**src/rtl/npc_pkg.sv**
```systemverilog
// rtl/npc_pkg.sv - shared types and constants for the NPC memory arbiter
package npc_pkg;

  localparam int MASK_W = 8;
  localparam logic [31:0] RESP_ERR_DATA = 32'hdeadbeef;

  typedef enum logic [1:0] {
    IDLE  = 2'd0,
    ISSUE = 2'd1,
    WAIT  = 2'd2,
    DRAIN = 2'd3
  } arb_state_t;

  typedef enum logic {
    OWN_IF = 1'b0,
    OWN_LS = 1'b1
  } owner_t;

endpackage

```
**src/rtl/npc_rr_arb2.sv**
```systemverilog
// rtl/npc_rr_arb2.sv - two-way round-robin grant: bit 0 = IFU, bit 1 = LSU
module npc_rr_arb2 (
  input  logic [1:0] req,
  input  logic       last_grant_ls,
  output logic [1:0] grant
);

  // On a tie the requester that did not win last time takes the grant.
  always_comb begin
    grant = req;
    if (req == 2'b11) begin
      grant = last_grant_ls ? 2'b01 : 2'b10;
    end
  end

endmodule

```
**src/rtl/npc_mem_arbiter.sv**
```systemverilog
// rtl/npc_mem_arbiter.sv - shares one memory port between IFU fetch and LSU load/store
module npc_mem_arbiter
  import npc_pkg::*;
#(
  parameter int ADDR_W  = 32,
  parameter int DATA_W  = 32,
  parameter int TIMEOUT = 255
) (
  input  logic              clk,
  input  logic              rst,
  input  logic              if_req_valid,
  output logic              if_req_ready,
  input  logic [ADDR_W-1:0] if_addr,
  output logic              if_resp_valid,
  input  logic              ls_req_valid,
  output logic              ls_req_ready,
  input  logic [ADDR_W-1:0] ls_addr,
  input  logic              ls_wen,
  input  logic [DATA_W-1:0] ls_wdata,
  input  logic [MASK_W-1:0] ls_wmask,
  output logic              ls_resp_valid,
  output logic [DATA_W-1:0] resp_rdata,
  output logic              resp_err,
  output logic              mem_req_valid,
  input  logic              mem_req_ready,
  output logic [ADDR_W-1:0] mem_addr,
  output logic              mem_wen,
  output logic [DATA_W-1:0] mem_wdata,
  output logic [MASK_W-1:0] mem_wmask,
  input  logic              mem_resp_valid,
  input  logic [DATA_W-1:0] mem_rdata,
  output logic              busy
);

  localparam int TIMER_W = (TIMEOUT > 0) ? $clog2(TIMEOUT + 1) : 1;

  arb_state_t         state;
  arb_state_t         state_nxt;
  owner_t             owner;
  logic [TIMER_W-1:0] timer;
  logic [1:0]         grant;
  logic               timeout_hit;

  // The current owner doubles as the round-robin history.
  npc_rr_arb2 u_rr_arb2 (
    .req           ({ls_req_valid, if_req_valid}),
    .last_grant_ls (owner == OWN_LS),
    .grant         (grant)
  );

  assign timeout_hit = (TIMEOUT != 0) && (timer == TIMER_W'(TIMEOUT - 1));
  assign busy        = (state != IDLE);

  always_ff @(posedge clk) begin
    if (rst) begin
      state <= IDLE;
    end else begin
      state <= state_nxt;
    end
  end

  always_comb begin
    state_nxt     = state;
    if_req_ready  = 1'b0;
    ls_req_ready  = 1'b0;
    if_resp_valid = 1'b0;
    ls_resp_valid = 1'b0;
    resp_rdata    = '0;
    resp_err      = 1'b0;
    mem_req_valid = 1'b0;
    case (state)
      IDLE: begin
        if_req_ready = grant[0];
        ls_req_ready = grant[1];
        if (|grant) begin
          state_nxt = ISSUE;
        end
      end
      ISSUE: begin
        mem_req_valid = 1'b1;
        if (mem_req_ready) begin
          state_nxt = WAIT;
        end
      end
      WAIT: begin
        if (mem_resp_valid) begin
          if_resp_valid = (owner == OWN_IF);
          ls_resp_valid = (owner == OWN_LS);
          resp_rdata    = mem_wen ? '0 : mem_rdata;
          state_nxt     = IDLE;
        end else if (timeout_hit) begin
          if_resp_valid = (owner == OWN_IF);
          ls_resp_valid = (owner == OWN_LS);
          resp_rdata    = DATA_W'(RESP_ERR_DATA);
          resp_err      = 1'b1;
          state_nxt     = DRAIN;
        end
      end
      DRAIN: begin
        // A late response from the hung transaction is swallowed here.
        if (mem_resp_valid) begin
          state_nxt = IDLE;
        end
      end
      default: state_nxt = IDLE;
    endcase
  end

  always_ff @(posedge clk) begin
    if (rst) begin
      owner     <= OWN_IF;
      mem_addr  <= '0;
      mem_wen   <= 1'b0;
      mem_wdata <= '0;
      mem_wmask <= '0;
      timer     <= '0;
    end else begin
      if (state == IDLE && grant[1]) begin
        owner     <= OWN_LS;
        mem_addr  <= ls_addr;
        mem_wen   <= ls_wen;
        mem_wdata <= ls_wdata;
        mem_wmask <= ls_wmask;
      end else if (state == IDLE && grant[0]) begin
        owner     <= OWN_IF;
        mem_addr  <= if_addr;
        mem_wen   <= 1'b0;
        mem_wdata <= '0;
        mem_wmask <= '0;
      end
      if (state == ISSUE && mem_req_ready) begin
        timer <= '0;
      end else if (state == WAIT && !mem_resp_valid && timer != {TIMER_W{1'b1}}) begin
        timer <= timer + TIMER_W'(1);
      end
    end
  end

endmodule

```
**config.mk**
```make
export PLATFORM = asap7
export DESIGN_NAME = npc_mem_arbiter
export DESIGN_NICKNAME = d
export VERILOG_FILES = /design/src/rtl/npc_pkg.sv /design/src/rtl/npc_rr_arb2.sv /design/src/rtl/npc_mem_arbiter.sv
export SDC_FILE = /design/constraint.sdc
export NUM_CORES = 1
export LEC_CHECK = 0
export ABC_AREA = 0
export BUFFER_PORTS_ARGS = -buffer_cell BUFx2_ASAP7_75t_R
export CORE_UTILIZATION = 51
export CORNER = BC
export DETAILED_ROUTE_END_ITERATION = 7
export MAX_ROUTING_LAYER = M5
export PLACE_DENSITY = 0.88
export SLEW_MARGIN = 5
export SYNTH_ARGS = -nofsm -noshare
export SYNTH_HDL_FRONTEND = slang
export SYNTH_SLANG_ARGS = --single-unit
```
**constraint.sdc**
```tcl
# times in ps, capacitances in fF
create_clock -name clk -period 347 [get_ports clk]
set_input_delay 34.7 -clock clk [delete_from_list [all_inputs] [get_ports clk]]
set_output_delay 34.7 -clock clk [all_outputs]
set_load 2 [all_outputs]
```
==> out/results.ini, run 1 <==
[min_path]
hp-class = primary input to register

[timing]
report.final.slew_viol_count = 0
setup_tns_ps = 0
skew_ps = 3.21
max-slew-margin-rel_pct = 40.9
setup_viol = 0
finalCriticalPeriod_ps = 307
worst_pin_slew_ps = 189
fin_crit_sh_pct = 88.4
hold-worst-slack_ps = 3.98
hold_viol = 0
rsz0062_at_grt = no
maxClockFrequency_mhz = 3260

[synth]
synth_fa_ha_area_share_pct = 0
synth_nets = 651
seq_area_frac_synth_pct = 40.0
synth_compound_area_share_pct = 20.9
ys_ff_latch = 84
avgSynthCellArea_um2 = 0.120
synth_area_um2 = 61.2
yosysWarnings = 1
synth_comb_area_leader = simple AND/OR/NAND/NOR gates
synth-xor-area-share_pct = 0
synthCells = 508
ys_types = 25
synthSimpleGateAreaFrac_pct = 27.5

[floorplanning]
fp.dieArea_um2 = 168
io_pins = 255
initial_utilization_pct = 52.0
core-area_um2 = 118
die_h_um = 13.0
std_cell_rows = 40
die_x_um = 13.0

[pwr]
max-vdd-ir-drop_mv = 6.94
power_leakage_nw = 52.2
powerDensity_nw_per_um2 = 12600

[outcome]
status = finished, final reports clean

[critical_path]
cp_max_fo = 75
crit_type = register to output pin
cp.required_ps = 312
cp.arrival_ps = 272
setup.worst_path.start_class = register
end_kind = output pin

[place]
dp_cells = 803
place_congestion = 0.608
placed_area_um2 = 79.0
io_buffers = 254
hpwlAfterDp_um = 1170

[clock_network]
clk_latency_ps = 49
cts_tree = done
cts_setup_buffers = 0
cts_sinks = 84
root_buffer = BUFx4
cts_buffers = 9
ctsLongestPathBuffers = 2
clkTransAtPathRegs_ps = 21
h-tree-depth = 3

[final_layout]
post-route-util_pct = 69.4
final_common_cell = BUFx2
drive_gt1_share_pct = 53.4
stdcell_count = 820
final.fill_count = 610
fin_nets = 878
final_cell_mix = BUFx2 (255), DFFHQNx1 (84), INVx1 (83)
final_area_um2 = 81.7
antennaDiodeCount = 0
area_growth_pct = 33.5

[flow_run]
drv.max_cap_violation_count = 0

[route]
drtIter0Drc = 97
postRouteAntennaNets = 0
vias = 5378
detail_route.wl_per_cell_um = 1.88
via_per_inst = 6.56
drc = 0
dr.pass1.iters = 4
wirelength_um = 1540

[global_route]
grt_pass1_vias = 5273
m3_usage_pct = 19.1
grt_max_degree = 76
m2_usage_pct = 23.8
grt_pass1_wl_um = 2380
gr-total-overflow = 0
grt.busiest_layer = M2
grt_use_m4_pct = 4.74
grt_usage_pct = 14.1

[logic make-up after synthesis]
group / Yosys count
buffers and inverters: 127
DFF: 84
AOI/OAI and AO/OA: 113
and+or+nand+nor: 184
[timing repair]
action | 4_1_cts | 5_1_grt
gates resized for setup | 0 | 0
hold buffers | 1 | 0
hold endpoints to repair | 1 | 0
[per-stage QoR]
step           total power [mW]  worst slack (ps)
2_1_floorplan             0.630               132
3_5_place_dp              0.713              99.7
4_1_cts                    1.03              43.8
6_report                   1.03              40.1
5_1_grt                    1.05              32.0
3_3_place_gp              0.709               105
[flip-flops by register name, summed over array words and instances, names as in the netlist]
name,count
timer,8
owner,1
mem_addr,32
mem_wen,1
mem_wmask,8
state,2
mem_wdata,32
[per-layer routing]
metal | wire (µm) | share of wire [%] | vias up
M3 | 630 | 41 | 456
M2 | 566 | 37 | 2623
M4 | 226 | 15 | 127
M5 | 121 | 7.8 | 0
M7 | 0 | 0 | -
M6 | 0 | 0 | 0
M1 | - | - | 2172
[path summary, 6_finish.rpt]
path	from	to	slack [ps]	depth (start not counted)
hold reg to reg	timer[1]$_SDFFE_PP0P_	timer[1]$_SDFFE_PP0P_	50	2
setup reg to reg	state[1]$_SDFFE_PP0P_	mem_wmask[7]$_SDFFE_PP0P_	92	6
setup / recovery	state[1]$_SDFFE_PP0P_	ls_req_ready	40	3
hold / removal	rst	state[1]$_SDFFE_PP0P_	4	3
[cell usage after synthesis]
library cell	n	share of area [%]
AO21x2	20	3.3
NAND2x1	5	0.71
BUFx3	2	0.29
INVx1	83	5.9
OR5x2	1	0.21
OA211x2	6	1.1
NOR2x2	1	0.24
BUFx2	39	4.6
AND2x4	1	0.24
DFFHQNx1	84	40
AO22x1	41	8.8
OR5x1	1	0.19
NOR2x1	5	0.71
BUFx6f	1	0.24
BUFx12f	1	0.43
OAI21x1	4	0.76
AND3x1	38	5.4
OA21x2	35	5.8
OR2x2	2	0.29
OR4x1	36	6.0
AND4x1	1	0.17
AO21x1	7	1.0
INVx2	1	0.095
AND2x2	53	7.6
OR3x1	40	5.7
[critical path: stages (launching register included)]
cell,delay [ps]
DFFHQNx1,54
AND2x4,24
OA211x2,78
BUFx2,41
[cell type report]
class                           count  area (µm²)  share of cell area, %
Clock buffer                       12        2.23                   2.73
Sequential cell                    84        24.5                   30.0
Clock inverter                      4       0.365                  0.446
Inverter                           84        3.69                   4.51
Timing Repair Buffer              259        19.0                   23.3
Multi-Input combinational cell    297        29.6                   36.2
Tap cell                           80        2.33                   2.86
[power breakdown]
group	switching (mW)	internal (mW)
sequential	0.0106	0.411
clock	0.141	0.185
combinational	0.136	0.142
Power figures use the tool's default switching activity.
==> run 2: changes to the inputs <==
--- a/config.mk
+++ b/config.mk
@@ -7,11 +7,11 @@
 export LEC_CHECK = 0
 export ABC_AREA = 0
 export BUFFER_PORTS_ARGS = -buffer_cell BUFx2_ASAP7_75t_R
-export CORE_UTILIZATION = 51
+export CORE_MARGIN = 1.2
+export CORE_UTILIZATION = 25
 export CORNER = BC
 export DETAILED_ROUTE_END_ITERATION = 7
 export MAX_ROUTING_LAYER = M5
-export PLACE_DENSITY = 0.88
 export SLEW_MARGIN = 5
 export SYNTH_ARGS = -nofsm -noshare
 export SYNTH_HDL_FRONTEND = slang
==> run 2 against run 1 <==
Clock skew down 0.39 ps. Clock power down 13%. Largest cell class unchanged. Maximum frequency grew 2.3%. Final cell count increased by 4.4%. Core utilization down 35 points. Flip-flop and latch count unchanged. Wire length up 16%. Via count fell by 1.5%.
==> out/results.ini, run 2 (synthesized netlist as in run 1, its figures left out) <==
[outcome]
status = finished, final reports clean

[critical_path]
cp_num_buf_inv = 1  ; unchanged
end_kind = output pin
cp.arrival_ps = 265  ; -7 ps
cp.required_ps = 312  ; about the same
crit_start = timer[4]$_SDFFE_PP0P_
ff2ff_path_depth = 5  ; -1
r2r_setup_slack_ps = 118  ; +26 ps
cp_cell_sequence = OR4x1, OR5x2, NOR2x2, AO21x2, BUFx2
cp_max_fo = 25  ; -67%
rr_endpoint = mem_wdata[16]$_SDFFE_PP0P_
crit_type = register to output pin
r2r-start = state[1]$_SDFFE_PP0P_
slowest_stage = DFFHQNx1
setup.worst_path.start_class = register
cp_slowest_stage_delay_ps = 53  ; -25 ps
crit_family = simple AND/OR/NAND/NOR gates

[place]
io_buffers = 254  ; unchanged
dp_slack_ps = 106  ; +6.52 ps
hpwlAfterDp_um = 1310  ; +11%
place_congestion = 0.560  ; -7.9%

[timing]
setup_tns_ps = 0  ; unchanged
finalCriticalPeriod_ps = 300  ; -6.84 ps
report.final.slew_viol_count = 0  ; unchanged
fin_ws_ps = 46.9  ; +6.84 ps
fin_crit_sh_pct = 86.5  ; -2.0 points
skew_ps = 2.82  ; -0.386 ps
rsz0062_at_grt = no
hold_viol = 0  ; unchanged
max-slew-margin-rel_pct = 46.5  ; +5.6 points
worst_pin_slew_ps = 171  ; -17.8 ps
maxClockFrequency_mhz = 3330  ; +2.3%
setup_viol = 0  ; unchanged

[floorplanning]
fp.dieArea_um2 = 326  ; +94%
std_cell_rows = 57  ; +43%
initial_utilization_pct = 25.6  ; -26 points
die_h_um = 18.0  ; +39%
core-area_um2 = 239  ; +100%
die_x_um = 18.0  ; +39%
io_pins = 255  ; unchanged

[route]
routedLengthm2_um = 730  ; +29%
detail_route.wl_per_cell_um = 2.09  ; +11%
dr.pass1.iters = 3  ; -1
drc = 0  ; unchanged
wl_m3_um = 667  ; +5.9%
vias = 5300  ; -1.5%
dr_wl_m4_um = 261  ; +15%
wirelength_um = 1790  ; +16%
drtIter0Drc = 168  ; +73%
via_per_inst = 6.19  ; -5.6%
postRouteAntennaNets = 0  ; unchanged

[clock_network]
cts_sinks = 84  ; unchanged
cts_tree = done
clkTransAtPathRegs_ps = 21  ; about the same
cts_buffers = 9  ; unchanged
root_buffer = BUFx4
h-tree-depth = 3  ; unchanged
cts_resized = 0  ; unchanged
clk_latency_ps = 49  ; about the same
ctsLongestPathBuffers = 2  ; unchanged

[min_path]
hold_start = rst
min_path_cells = 3  ; unchanged
holdPathEnd = state[1]$_SDFFE_PP0P_
hp-class = primary input to register

[pwr]
power_leakage_nw = 52.1  ; -0.25%
p_int_uw = 687  ; -6.9%
powerDensity_nw_per_um2 = 11900  ; -5.3%
seq_power_share_pct = 42.7  ; +1.6 points
fin_total_pwr_uw = 988  ; -3.7%
sw_frac_of_total_pct = 30.4  ; +2.3 points
max-vdd-ir-drop_mv = 3.42  ; -51%
combPwrFrac_pct = 28.5  ; +1.4 points
power.switching_uw = 300  ; +4.3%
clock_power_share_pct = 28.9  ; -2.9 points

[global_route]
grt_usage_pct = 8.29  ; -5.8 points
m2_usage_pct = 14.8  ; -9.0 points
grt_pass1_wl_um = 2640  ; +11%
grt.busiest_layer = M2
gr-total-overflow = 0  ; unchanged
grt_max_degree = 76  ; unchanged
grt_use_m4_pct = 4.47  ; -0.27 points
m3_usage_pct = 9.68  ; -9.5 points
grt_pass1_vias = 4907  ; -6.9%

[final_layout]
final.fill_count = 1162  ; +90%
final_common_cell = BUFx2
antennaDiodeCount = 0  ; unchanged
fin_nets = 880  ; +0.23%
area_growth_pct = 35.6
final_cell_mix = BUFx2 (255), DFFHQNx1 (84), INVx1 (83)
largest_registers = mem_addr x32, mem_wdata x32
drive_gt1_share_pct = 53.5  ; +0.13 points

[flow_run]
drv.max_cap_violation_count = 0  ; unchanged

-- run 2: worst max path at each step --
stage	endpoint	slack (ps)	cells past startpoint
2_1_floorplan	resp_rdata[0]	132	5
3_3_place_gp	resp_rdata[9]	109	5
3_5_place_dp	resp_rdata[2]	106	5
4_1_cts	resp_rdata[2]	48	5
5_1_grt	resp_rdata[3]	35	5
6_report	resp_rdata[19]	47	5
-- run 2: through the flow --
stage / instances / utilization (%) / cell area (µm²) / hold slack, ps
after floorplan: 508 / - / 61.2 / 31.0
after global placement: 839 / 33.6 / 80.4 / 45.7
after detailed placement: 839 / 33.6 / 80.4 / 45.4
after CTS: 856 / 34.7 / 83.0 / 1.51
after global routing: 856 / 34.7 / 83.0 / 1.76
final: 856 / 34.7 / 83.0 / 3.96
-- run 2: routing by layer --
layer | up-vias | share of wire (%)
M5 | 0 | 7.1
M1 | 2176 | -
M7 | - | 0
M3 | 381 | 37
M6 | 0 | 0
M2 | 2606 | 41
M4 | 137 | 15
-- run 2: layout make-up --
cell class	instances	area, µm²	share of cell area [%]
repair buffers	261	19.3	23.3
flip-flops and latches	84	24.5	29.5
clock inverters	5	0.977	1.18
inverters	84	3.69	4.44
clock buffers	11	1.59	1.91
well taps	114	3.32	4.00
multi-input cells	297	29.6	35.7
-- run 2: power by group through the flow --
stage               logic, mW  registers, mW  clock network (mW)
finish                  0.281          0.421               0.285
global route            0.296          0.423               0.304
CTS                     0.284          0.421               0.293
detailed placement      0.283          0.436                   0
global placement        0.283          0.436                   0
floorplan               0.195          0.435                   0
-- run 2: tightest hold or removal path: stages --
cell    delay, ps
BUFx2          10
BUFx2          13
NOR2x1          8
-- run 2: what timing repair did --
item	CTS	global route
hold endpoints to repair	1	0
hold buffers	1	0
setup buffers	0	0
